==> src/rtl/mips_multicycle_ctrl.sv <==
// Multicycle control FSM for the MIPS-compatible core.
// It sequences FETCH/DECODE/EXEC1/EXEC2 and stalls on memory waitrequest.
// Three conditions stop the core in HALTED, which only reset leaves:
//   - an illegal instruction,
//   - jr to address zero,
//   - an optional memory-stall timeout.
// All datapath strobes are combinational functions of the registered
// state and the current opcode/fncode (plus alu_zero for branches).
module mips_multicycle_ctrl #(
  parameter int TIMEOUT_CYCLES  = 0,
  parameter int TIMEOUT_W       = 8,
  parameter int HALT_ON_ILLEGAL = 1
) (
  input  logic       clk,
  input  logic       reset_n,
  input  logic [5:0] opcode,
  input  logic [5:0] fncode,
  input  logic       waitrequest,
  input  logic       alu_zero,
  input  logic       jr_target_zero,
  output logic [2:0] state,
  output logic [1:0] regdst,
  output logic       regwrite,
  output logic       iord,
  output logic       irwrite,
  output logic       pcwrite,
  output logic [1:0] pcsource,
  output logic       memread,
  output logic       memwrite,
  output logic [1:0] memtoreg,
  output logic [1:0] aluop,
  output logic       alusrc,
  output logic       active,
  output logic       illegal,
  output logic       timeout
);

  localparam logic [2:0] S_IDLE   = 3'd0;
  localparam logic [2:0] S_FETCH  = 3'd1;
  localparam logic [2:0] S_DECODE = 3'd2;
  localparam logic [2:0] S_EXEC1  = 3'd3;
  localparam logic [2:0] S_EXEC2  = 3'd4;
  localparam logic [2:0] S_HALTED = 3'd7;

  localparam logic [5:0] OP_RTYPE = 6'h00;
  localparam logic [5:0] OP_J     = 6'h02;
  localparam logic [5:0] OP_JAL   = 6'h03;
  localparam logic [5:0] OP_BEQ   = 6'h04;
  localparam logic [5:0] OP_BNE   = 6'h05;
  localparam logic [5:0] OP_ADDIU = 6'h09;
  localparam logic [5:0] OP_LW    = 6'h23;
  localparam logic [5:0] OP_SW    = 6'h2b;

  localparam logic [5:0] FN_JR    = 6'h08;
  localparam logic [5:0] FN_ADDU  = 6'h21;
  localparam logic [5:0] FN_SUBU  = 6'h23;
  localparam logic [5:0] FN_AND   = 6'h24;
  localparam logic [5:0] FN_OR    = 6'h25;

  // A zero TIMEOUT_CYCLES turns the stall watchdog off entirely.
  localparam bit                   TO_EN   = (TIMEOUT_CYCLES > 0);
  localparam logic [TIMEOUT_W-1:0] TO_LAST =
    TIMEOUT_W'((TIMEOUT_CYCLES > 0) ? (TIMEOUT_CYCLES - 1) : 0);
  localparam logic [TIMEOUT_W-1:0] CNT_MAX = {TIMEOUT_W{1'b1}};

  logic [2:0]           state_q, state_d;
  logic [TIMEOUT_W-1:0] cnt_q, cnt_d;
  logic                 illegal_q, illegal_d;
  logic                 timeout_q, timeout_d;

  logic is_rtype, is_alu, is_jr, is_addiu, is_lw, is_sw;
  logic is_beq, is_bne, is_j, is_jal;
  logic mem_wait, to_hit;

  // Instruction class decode; anything not matched is treated as illegal.
  always_comb begin
    is_rtype = (opcode == OP_RTYPE);
    is_alu   = is_rtype && ((fncode == FN_ADDU) || (fncode == FN_SUBU) ||
                            (fncode == FN_AND)  || (fncode == FN_OR));
    is_jr    = is_rtype && (fncode == FN_JR);
    is_addiu = (opcode == OP_ADDIU);
    is_lw    = (opcode == OP_LW);
    is_sw    = (opcode == OP_SW);
    is_beq   = (opcode == OP_BEQ);
    is_bne   = (opcode == OP_BNE);
    is_j     = (opcode == OP_J);
    is_jal   = (opcode == OP_JAL);
  end

  // A memory state is being held open by waitrequest this cycle.
  // The timeout fires on the last permitted stall cycle.
  always_comb begin
    mem_wait = waitrequest && ((state_q == S_FETCH) ||
                               ((state_q == S_EXEC1) && is_lw) ||
                               ((state_q == S_EXEC2) && is_sw));
    to_hit   = TO_EN && mem_wait && (cnt_q == TO_LAST);
  end

  // Datapath strobes for the current state.
  always_comb begin
    regdst   = 2'd0;
    regwrite = 1'b0;
    iord     = 1'b0;
    irwrite  = 1'b0;
    pcwrite  = 1'b0;
    pcsource = 2'd0;
    memread  = 1'b0;
    memwrite = 1'b0;
    memtoreg = 2'd0;
    aluop    = 2'd0;
    alusrc   = 1'b0;
    unique case (state_q)
      S_FETCH: begin
        memread = 1'b1;
        iord    = 1'b0;
      end
      S_DECODE: begin
        // Latch the instruction and step PC to PC+4 in one go.
        irwrite  = 1'b1;
        pcwrite  = 1'b1;
        pcsource = 2'd0;
        aluop    = 2'd0;
      end
      S_EXEC1: begin
        if (is_alu) begin
          aluop  = 2'd2;
          alusrc = 1'b0;
        end else if (is_jr) begin
          pcwrite  = 1'b1;
          pcsource = 2'd3;
        end else if (is_addiu || is_sw) begin
          aluop  = 2'd0;
          alusrc = 1'b1;
        end else if (is_lw) begin
          aluop   = 2'd0;
          alusrc  = 1'b1;
          iord    = 1'b1;
          memread = 1'b1;
        end else if (is_beq || is_bne) begin
          aluop    = 2'd1;
          alusrc   = 1'b0;
          pcsource = 2'd1;
          pcwrite  = is_beq ? alu_zero : !alu_zero;
        end else if (is_j) begin
          pcwrite  = 1'b1;
          pcsource = 2'd2;
        end else if (is_jal) begin
          // PC still holds PC+4 here, so the link write sees the return address.
          pcwrite  = 1'b1;
          pcsource = 2'd2;
          regwrite = 1'b1;
          regdst   = 2'd2;
          memtoreg = 2'd2;
        end
      end
      S_EXEC2: begin
        if (is_alu) begin
          regwrite = 1'b1;
          regdst   = 2'd1;
          memtoreg = 2'd0;
        end else if (is_addiu) begin
          regwrite = 1'b1;
          regdst   = 2'd0;
          memtoreg = 2'd0;
        end else if (is_lw) begin
          regwrite = 1'b1;
          regdst   = 2'd0;
          memtoreg = 2'd1;
        end else if (is_sw) begin
          iord     = 1'b1;
          memwrite = 1'b1;
          aluop    = 2'd0;
          alusrc   = 1'b1;
        end
      end
      default: ;
    endcase
  end

  // Next state and sticky halt-cause flags.
  always_comb begin
    state_d   = state_q;
    illegal_d = illegal_q;
    timeout_d = timeout_q;
    unique case (state_q)
      S_IDLE:   state_d = S_FETCH;
      S_FETCH:  if (!waitrequest) state_d = S_DECODE;
      S_DECODE: state_d = S_EXEC1;
      S_EXEC1: begin
        if (is_alu || is_addiu || is_sw) begin
          state_d = S_EXEC2;
        end else if (is_lw) begin
          if (!waitrequest) state_d = S_EXEC2;
        end else if (is_jr) begin
          state_d = jr_target_zero ? S_HALTED : S_FETCH;
        end else if (is_beq || is_bne || is_j || is_jal) begin
          state_d = S_FETCH;
        end else if (HALT_ON_ILLEGAL != 0) begin
          state_d   = S_HALTED;
          illegal_d = 1'b1;
        end else begin
          state_d = S_FETCH;
        end
      end
      S_EXEC2:  if (!(is_sw && waitrequest)) state_d = S_FETCH;
      S_HALTED: state_d = S_HALTED;
      // Unused encodings park the core rather than run off.
      default:  state_d = S_HALTED;
    endcase
    if (to_hit) begin
      state_d   = S_HALTED;
      timeout_d = 1'b1;
    end
  end

  // Stall counter: counts held memory cycles and clears on any state change.
  always_comb begin
    if (mem_wait && !to_hit) cnt_d = (cnt_q == CNT_MAX) ? cnt_q : cnt_q + 1'b1;
    else                     cnt_d = '0;
  end

  // State and flag registers.
  always_ff @(posedge clk or negedge reset_n) begin
    if (!reset_n) begin
      state_q   <= S_IDLE;
      cnt_q     <= '0;
      illegal_q <= 1'b0;
      timeout_q <= 1'b0;
    end else begin
      state_q   <= state_d;
      cnt_q     <= cnt_d;
      illegal_q <= illegal_d;
      timeout_q <= timeout_d;
    end
  end

  assign state   = state_q;
  assign active  = (state_q == S_FETCH) || (state_q == S_DECODE) ||
                   (state_q == S_EXEC1) || (state_q == S_EXEC2);
  assign illegal = illegal_q;
  assign timeout = timeout_q;

endmodule

==> config.mk <==
export PLATFORM = ihp-sg13g2
export DESIGN_NAME = mips_multicycle_ctrl
export DESIGN_NICKNAME = d
export VERILOG_FILES = /design/src/rtl/mips_multicycle_ctrl.sv
export SDC_FILE = /design/constraint.sdc
export NUM_CORES = 1
export LEC_CHECK = 0
export BUFFER_PORTS_ARGS = -buffer_cell sg13g2_buf_2
export CORE_AREA = 20 20 83 86
export CTS_CLUSTER_SIZE = 6
export DETAILED_ROUTE_END_ITERATION = 12
export DIE_AREA = 0 0 103 106
export GPL_ROUTABILITY_DRIVEN = 1
export PLACE_DENSITY = 0.59
export SYNTH_ARGS = -nofsm -noshare
export SYNTH_HDL_FRONTEND = slang
export SYNTH_SLANG_ARGS = --single-unit
==> constraint.sdc <==
create_clock -name clk -period 1.2 [get_ports clk]
set_input_delay 0.24 -clock clk [delete_from_list [all_inputs] [get_ports clk]]
set_output_delay 0.24 -clock clk [all_outputs]
set_load 0.1 [all_outputs]
Word-level counts from Yosys, hierarchy flattened

Index checks and enable logic that the tools add are counted.

Bitwise operators: 4
Equal/unequal tests: 19
Multiply operators: 0
Reduce and logical (&&, ||, !) cells: 20
Divide/modulo/power cells: 0
Add/subtract/negate cells: 0
Shift operators: 0
Multiplexer cells: 69
Magnitude comparators: 0

Operators with widths:

| cell                                           | count |
|---|---|
| two-way mux 1 bit                              | 37 |
| == test 6 bit (second input constant)          | 6 |
| two-way mux 2 bit                              | 16 |
| two-way mux 3 bit                              | 8 |
| case mux 3 bit (5 select lines)                | 1 |
| == test 6 x 2 -> 1 bit (second input constant) | 2 |
| == test 6 x 3 -> 1 bit (second input constant) | 2 |
| == test 6 x 4 -> 1 bit (second input constant) | 2 |
| logical OR 1 bit                               | 12 |
| case mux 1 bit (2 select lines)                | 5 |
| case mux 2 bit (2 select lines)                | 2 |
| == test 3 x 2 -> 1 bit (second input constant) | 2 |
| logical NOT 6 bit                              | 1 |
| AND reduction 5 bit                            | 1 |
| inequality test 2 bit (second input constant)  | 2 |
| inequality test 4 bit (second input constant)  | 1 |
| inverter 1 bit                                 | 4 |
| == test 3 x 1 -> 1 bit (second input constant) | 1 |
| == test 3 bit (second input constant)          | 1 |
| logical AND 1 bit                              | 3 |
| logical NOT 3 bit                              | 1 |
| AND reduction 3 bit                            | 1 |
| logical NOT 1 bit                              | 1 |

Bits in registers: 4
Bits of input ports: 17
Memory bits (read-only): 0
Output and inout bits: 21
RAM bits: 0
Latch bits: 0
Memories kept: 0
Word-level logic and storage cells: 114

Longest topological paths before layout

Gate-level depths: netlist of the first run.

Depth after elaboration: 9
Gate-level depth with buffers: 6
Mapped depth without buffers: 5

Least setup slack after synthesis of the first run

No wires, ideal clock.

Kind: register -> output
From: register state_q[0], in the netlist state[0]
To: output port regwrite
Data arrival time: 2.462 ns
Required time: 0.960 ns
Slack: -1.502 ns
Stages on the path, launching flop included: 6
Path buffers: 0
Cells stage by stage: dfrbpq_1 nor2b_2 and2_1 nand2_2 nor3_1 or2_1

Word-level cells in the longest chain between the ends: 2
Elaborated cells on any way between the ends: 3
Classes of those cells: eq/ne (2); mux (1)

Ends and longest elaborated chain:

| what                                                           | RTL line | source |
|---|---|---|
| start: declaration                                             | 66       | `logic [2:0] state_q, state_d;` |
| start signal: assignment                                       | 230      | `state_q <= state_d;` |
| == test 3 bit / == test 3 x 2 -> 1 bit (equally long branches) | 112      | `unique case (state_q)` |
| case mux 1 bit (2 select lines) (*)                            | 112      |  |
| end: declaration                                               | 23       | `output logic regwrite,` |

Every way passes the cells marked *; elsewhere a longest branch is shown, timed or not.

Final worst setup path of the first run

From: register state_q[0], in the netlist state[0]
To: output port memwrite

Word-level cells in the longest chain between the ends: 2

Ends and longest elaborated chain:

| what              | RTL line | source |
|---|---|---|
| == test 3 bit     | 112      |  |
| two-way mux 1 bit | 112      |  |
| end: declaration  | 29       | `output logic memwrite,` |

No other way between the ends.

==> results of run 1 <==
==> metrics by stage <==
step | hold slack, ns | instance area (um2) | total power, W
5_1_grt | 0.286 | 2610 | 0.000391
4_1_cts | 0.286 | 2420 | 0.000353
6_report | 0.285 | 2610 | 0.000375
2_1_floorplan | 0.337 | 1120 | 0.000202
3_5_place_dp | 0.275 | 2120 | 0.000245
3_3_place_gp | 0.273 | 2120 | 0.000242
==> cells by family (layout without fill, tap and decap cells) <==
kind of cell / Yosys count / count (layout)
other: 1 / 1
buffers and inverters: 11 / 99
flip-flops: 4 / 4
AND/OR/NAND/NOR: 53 / 53
multiplexers: 1 / 1
AO/OA/AOI/OAI: 17 / 17
XOR/XNOR: 3 / 3
==> repair_timing <==
item                                    in CTS  in global routing
cloned                                       0                  0
gates resized for setup                     13                 20
setup buffers                               20                  6
endpoints found under the setup margin      14                 18
pin swaps                                   20                 16
==> metal layers <==
layer	share of wire, %	global-route usage, %	vias up	routed length [um]
Metal4	5.0	0	0	214
Metal3	40	7.18	48	1730
Metal5	0	0	-	0
Metal1	-	-	487	-
Metal2	55	15.4	423	2350
==> report_power, final <==
part | switching (W) | total, W | internal, W
Combinational | 0.0000488 | 0.000120 | 0.0000713
Clock | 0.0000350 | 0.0000932 | 0.0000581
Sequential | 0 | 0.000162 | 0.000162
==> final cells by class <==
cell class | count | share of cell area [%]
Multi-Input combinational cell | 74 | 31.9
Inverter | 7 | 1.46
Sequential cell | 4 | 7.72
Clock buffer | 4 | 1.32
Tie cell | 1 | 0.278
Timing Repair Buffer | 88 | 57.3
==> worst max-delay path by stage <==
stage,start,to
floorplan,state[0]$_DFFE_PN0P_,regwrite
detailed placement,opcode[0],pcsource[0]
global route,state[0]$_DFFE_PN0P_,memwrite
finish,state[0]$_DFFE_PN0P_,memwrite
global placement,opcode[0],pcsource[0]
CTS,fncode[1],pcwrite
==> tightest hold or removal path, stage by stage (launching register included) <==
cell and delay (ns):
dfrbpq_1 0.18, inv_1 0.03, o21ai_1 0.04
==> state kept, by name, summed over array words and instances (netlist names) <==
| name | cells |
|---|---|
| state | 3 |
| illegal | 1 |
==> synth_stat cells <==
master     n  area, um2
a21oi_1    3       27.2
a22oi_1    1       10.8
and2_1     3       27.2
and3_1     2       25.4
and4_1     1       14.5
buf_1      2       14.5
buf_2      1       9.07
buf_4      1       14.5
dfrbpq_1   4        196
inv_1      7       38.1
mux2_1     1       18.1
nand2_1    9       65.3
nand2_2    1       10.9
nand2b_1   4       36.3
nand3_1    3       27.2
nand4_1    2       21.8
nor2_1    10       72.6
nor2_2     1       10.9
nor2b_1    4       36.3
nor2b_2    1       12.7
nor3_1     4       36.3
nor3_2     1       16.3
nor4_1     2       21.8
nor4_2     2       43.5
o21ai_1   13        118
or2_1      1       9.07
or3_1      1       12.7
or4_1      1       14.5
tielo      1       7.26
xnor2_1    2       29.0
xor2_1     1       14.5
==> impl_metrics.yaml, run 1 <==
layout:
  fillers: 180
  utilization_pct: 69.1
  fin_nets: 196
  drive_gt1_share_pct: 48.9
  area_growth_pct: 158
  diodes: 0
  seq_area_um2: 201
  multiInputGateArea_um2: 833
  final_common_cell: "buf_1"
  fin_cells: 178
  layout_common_cells: "buf_1 (38), buf_2 (27), buf_16 (17)"
run:
  maxCapViolations: 0
die:
  core_mm2: 0.00377
  initial_core_util_pct: 26.8
  taps: 0
  rows: 16
  die_h_um: 106
  io_pins: 38
  die-area_mm2: 0.0109
  die_w_um: 103
setup_path:
  path_class: "reg2out"
  r2r_start: "state[0]$_DFFE_PN0P_"
  reg2reg_slack_ns: 0.04
  cp.depth: 7
  path_delay_family: "buffers and inverters"
  r2r_cells: 9
  crit_buf_inv: 4
  cp_slowest_stage_delay_ns: 0.19
  timing.rr.end: "state[0]$_DFFE_PN0P_"
  worstPathArrival_ns: 1.09
  cp-start-kind: "register"
  crit_fanout: 3
  crit_slowest_cell: "dfrbpq_2"
  end_kind: "primary output"
  cp_common_cell: "buf_1"
  crit_chain: "buf_1, nor2_2, nand3_1, buf_1, nor4_2, buf_2, buf_16"
  critPathRequiredTime_ns: 0.96
drt:
  postRouteWirelength_um: 4290
  dr.pass1.iters: 4
  vias: 958
  viasPerCell: 5.38
  wire_per_inst_um: 24.1
  drt_iter0_drc: 64
  drc: 0
  postRouteAntennaNets: 0
logic_synthesis:
  syn_nets: 107
  synthSimpleGateAreaFrac_pct: 50.9
  synth_comb_area_leader: "simple AND/OR/NAND/NOR gates"
  synth.distinct_cells: 31
  synthCells: 90
  syn_area_mm2: 0.00101
  postSynthAreaPerCell_um2: 11.2
  ys_seq_elements: 4
  synth_compound_area_share_pct: 15.4
  yosysWarnings: 1
  yosys-mux-area-fraction_pct: 1.79
  yosys.area_share.xor_xnor_pct: 4.30
  ys_seq_area_share_pct: 19.4
pwr:
  pwr_density_cell_mw_per_mm2: 144
  vdd_ir_drop_max_v: 0.000593
  p_leak_nw: 111
clock_network:
  clkTransAtPathRegs_ns: 0.03
  cts-root-buf: "buf_2"
  holdBufCountCts: 0
  cts_tree: "built"
  cts-htree-levels: 1
  cts-buffers-inserted: 3
  cts.sinks: 4
  clock_latency_ns: 0.14
  clock_tree.buffer_depth: 2
place:
  dp_cells: 150
  dp_hpwl_um: 3100
  place_ws_ns: -0.135
  numPortBuffers: 36
  gp_congestion: 0.585
sta:
  setup_viol_count_final: 10
  max_freq_mhz: 752
  fin_crit_ns: 1.33
  period_share_pct: 111
  hold_viol_final: 0
  drv_fanout: 0
  rsz0062_at_grt: "yes"
  clock_skew_ns: 0.00401
  tns_ns: -0.687
  setup_slack_ns: -0.130
  maxSlewHeadroom_pct: 91.1
  worst_slew_pin_slew_ns: 0.223
  slew_viol_final: 0
global_routing:
  grt_pass1_wl_um: 6310
  antenna_found_initial: 0
  overflow: 0
  grt_max_degree: 7
  grtUsageTotal_pct: 5.34
  grt_pass1_vias: 932
hold_path:
  hp-class: "reg2reg"
  hold_end: "illegal$_DFFE_PN0P_"
  min_path_cells: 2
  min_from: "illegal$_DFFE_PN0P_"
outcome:
  status: "finished with violations"
  violations: "setup timing"
(Power assumes the default switching activity.)
==> run 2, diff against run 1 <==
--- a/config.mk
+++ b/config.mk
@@ -11,7 +11,7 @@
 export DETAILED_ROUTE_END_ITERATION = 12
 export DIE_AREA = 0 0 103 106
 export GPL_ROUTABILITY_DRIVEN = 1
-export PLACE_DENSITY = 0.59
+export PLACE_DENSITY = 0.61
 export SYNTH_ARGS = -nofsm -noshare
 export SYNTH_HDL_FRONTEND = slang
 export SYNTH_SLANG_ARGS = --single-unit
==> constraint.sdc (replaced) <==
create_clock -name clk -period 1.1 [get_ports clk]
set_input_delay 0.22 -clock clk [delete_from_list [all_inputs] [get_ports clk]]
set_output_delay 0.22 -clock clk [all_outputs]
set_load 0.1 [all_outputs]
==> run 2 against run 1 <==
  * The run still ends with setup timing unresolved
  * Sequential power increased by 9%
  * Total power increased by 9.9%
  * Flip-flop and latch count unchanged
  * Sequential share of layout area about the same
  * Cell area decreased by 0.14%
  * Via count decreased by 2.1%
  * Setup slack got worse by 0.058 ns
  * Utilization decreased by 0.096 points
  * Clock skew decreased by 0.0039 ns
  * Highest routed layer unchanged
==> impl_metrics.yaml, run 2 (synthesis results as in run 1) <==
place:
  dpl_cell_area_mm2: 0.00215
  numPortBuffers: 36
  dp_hpwl_um: 3150
  place_ws_ns: -0.167
  gp_congestion: 0.573
drt:
  postRouteWirelength_um: 4300
  vias: 938
  wire_per_inst_um: 24.6
  drc: 0
  drt_iter0_drc: 55
  dr.pass1.iters: 4
  postRouteAntennaNets: 0
  viasPerCell: 5.36
pwr:
  pwr_density_cell_mw_per_mm2: 158
  vdd_ir_drop_max_v: 0.000730
  seq_power_share_pct: 42.8
  swShare_pct: 23.2
  p_sw_w: 0.0000956
  p_int_w: 0.000316
  total_power_w: 0.000412
  clockPowerShare_pct: 25.5
  comb_power_share_pct: 31.7
  p_leak_nw: 110
setup_path:
  end_kind: "primary output"
  cp_common_cell: "buf_1"
  crit_chain: "buf_1, nor2_2, nand3_1, buf_1, nor4_2, buf_2, buf_16"
  cp-start-kind: "register"
  worstPathArrival_ns: 1.07
  r2r_cells: 9
  cp_slowest_stage_delay_ns: 0.18
  timing.rr.end: "state[0]$_DFFE_PN0P_"
  path_class: "reg2out"
  crit_fanout: 3
  reg2reg_slack_ns: -0.09
  crit_slowest_cell: "dfrbpq_2"
  critPathRequiredTime_ns: 0.88
  r2r_start: "state[0]$_DFFE_PN0P_"
sta:
  setup_viol_count_final: 15
  setup_slack_ns: -0.188
  clock_skew_ns: 0.000112
  max_freq_mhz: 776
  rsz0062_at_grt: "yes"
  drv_fanout: 0
  worst_slew_pin_slew_ns: 0.218
  fin_crit_ns: 1.29
  slew_viol_final: 0
  hold_viol_final: 0
  period_share_pct: 117
  maxSlewHeadroom_pct: 91.3
layout:
  layout_common_cells: "buf_1 (39), buf_2 (23), buf_16 (19)"
  fin_area_mm2: 0.00260
  area_growth_pct: 157
  largest_reg_flops: 3
  diodes: 0
  seq_area_um2: 201
  fillers: 186
  drive_gt1_share_pct: 46.9
  multiInputGateArea_um2: 833
  final_common_cell: "buf_1"
  fin_nets: 193
clock_network:
  cts_tree: "built"
  holdBufCountCts: 0
  clock_latency_ns: 0.14
  clock_tree.buffer_depth: 2
  clkTransAtPathRegs_ns: 0.03
  cts.sinks: 4
  cts-htree-levels: 1
  cts-buffers-inserted: 3
  cts-root-buf: "buf_2"
die:
  die-area_mm2: 0.0109
  die_w_um: 103
  taps: 0
  rows: 16
  io_pins: 38
  die_h_um: 106
  initial_core_util_pct: 26.8
  core_mm2: 0.00377
hold_path:
  hp-class: "in2async"
outcome:
  status: "finished with violations"
  violations: "setup timing"
global_routing:
  grt_busiest_layer: "Metal2"
  grt_max_degree: 9
  antenna_found_initial: 0
  grt_use_metal2_pct: 14.9
  grtUsageTotal_pct: 5.31
  use_metal4_pct: 0.276
  grt_pass1_wl_um: 6240
  grt_pass1_vias: 939
  use_metal3_pct: 7.24
  overflow: 0
run:
  maxCapViolations: 0
run 2: cell type report:
| class | count | share of cell area, % |
|---|---|---|
| tie cells | 1 | 0.279 |
| multi-input cells | 74 | 32.0 |
| repair buffers | 85 | 57.2 |
| inverters | 7 | 1.46 |
| flip-flops and latches | 4 | 7.74 |
| clock buffers | 4 | 1.32 |
run 2: critical path, delay by kind of cell, from the launching register on:
kind | cells | cell delay (ns)
DFF | 1 | 0.18
and+or+nand+nor | 3 | 0.32
buffers and inverters | 4 | 0.43
run 2: per-layer routing:
metal	wire length (um)	share of wire (%)
Metal5	0	0
Metal3	1660	39
Metal4	277	6.4
Metal2	2360	55
run 2: stage by stage:
stage / util, % / TNS, ns / cells / hold slack [ns]
2_1_floorplan: - / -5.99 / 90 / 0.317
3_3_place_gp: 57.1 / -1.25 / 156 / 0.272
3_5_place_dp: 57.1 / -1.69 / 156 / 0.286
4_1_cts: 66.2 / -1.51 / 171 / 0.278
5_1_grt: 69.0 / -2.62 / 175 / 0.280
6_report: 69.0 / -1.69 / 175 / 0.278
run 2: timing repair:
item | 4_1_cts | 5_1_grt
setup buffers | 11 | 7
endpoints found under the setup margin | 15 | 20
gates resized for setup | 20 | 12
pin swaps | 15 | 16
run 2: worst max path at each step:
| stage | start | to | slack (ns) |
|---|---|---|---|
| 4_1_cts | state[0]$_DFFE_PN0P_ | regwrite | -0.15 |
| 3_5_place_dp | opcode[0] | pcsource[0] | -0.17 |
| 3_3_place_gp | opcode[0] | pcsource[0] | -0.13 |
| 5_1_grt | state[0]$_DFFE_PN0P_ | memwrite | -0.25 |
| 2_1_floorplan | state[0]$_DFFE_PN0P_ | regwrite | -0.79 |
| 6_report | state[0]$_DFFE_PN0P_ | memwrite | -0.19 |
run 2: power groups by stage:
stage,combinational (W),sequential [W],clock (W)
4_1_cts,0.000118,0.000176,0.000106
3_5_place_dp,0.0000879,0.000178,0
3_3_place_gp,0.0000841,0.000178,0
2_1_floorplan,0.0000425,0.000178,0
6_report,0.000130,0.000176,0.000105
5_1_grt,0.000139,0.000176,0.000110
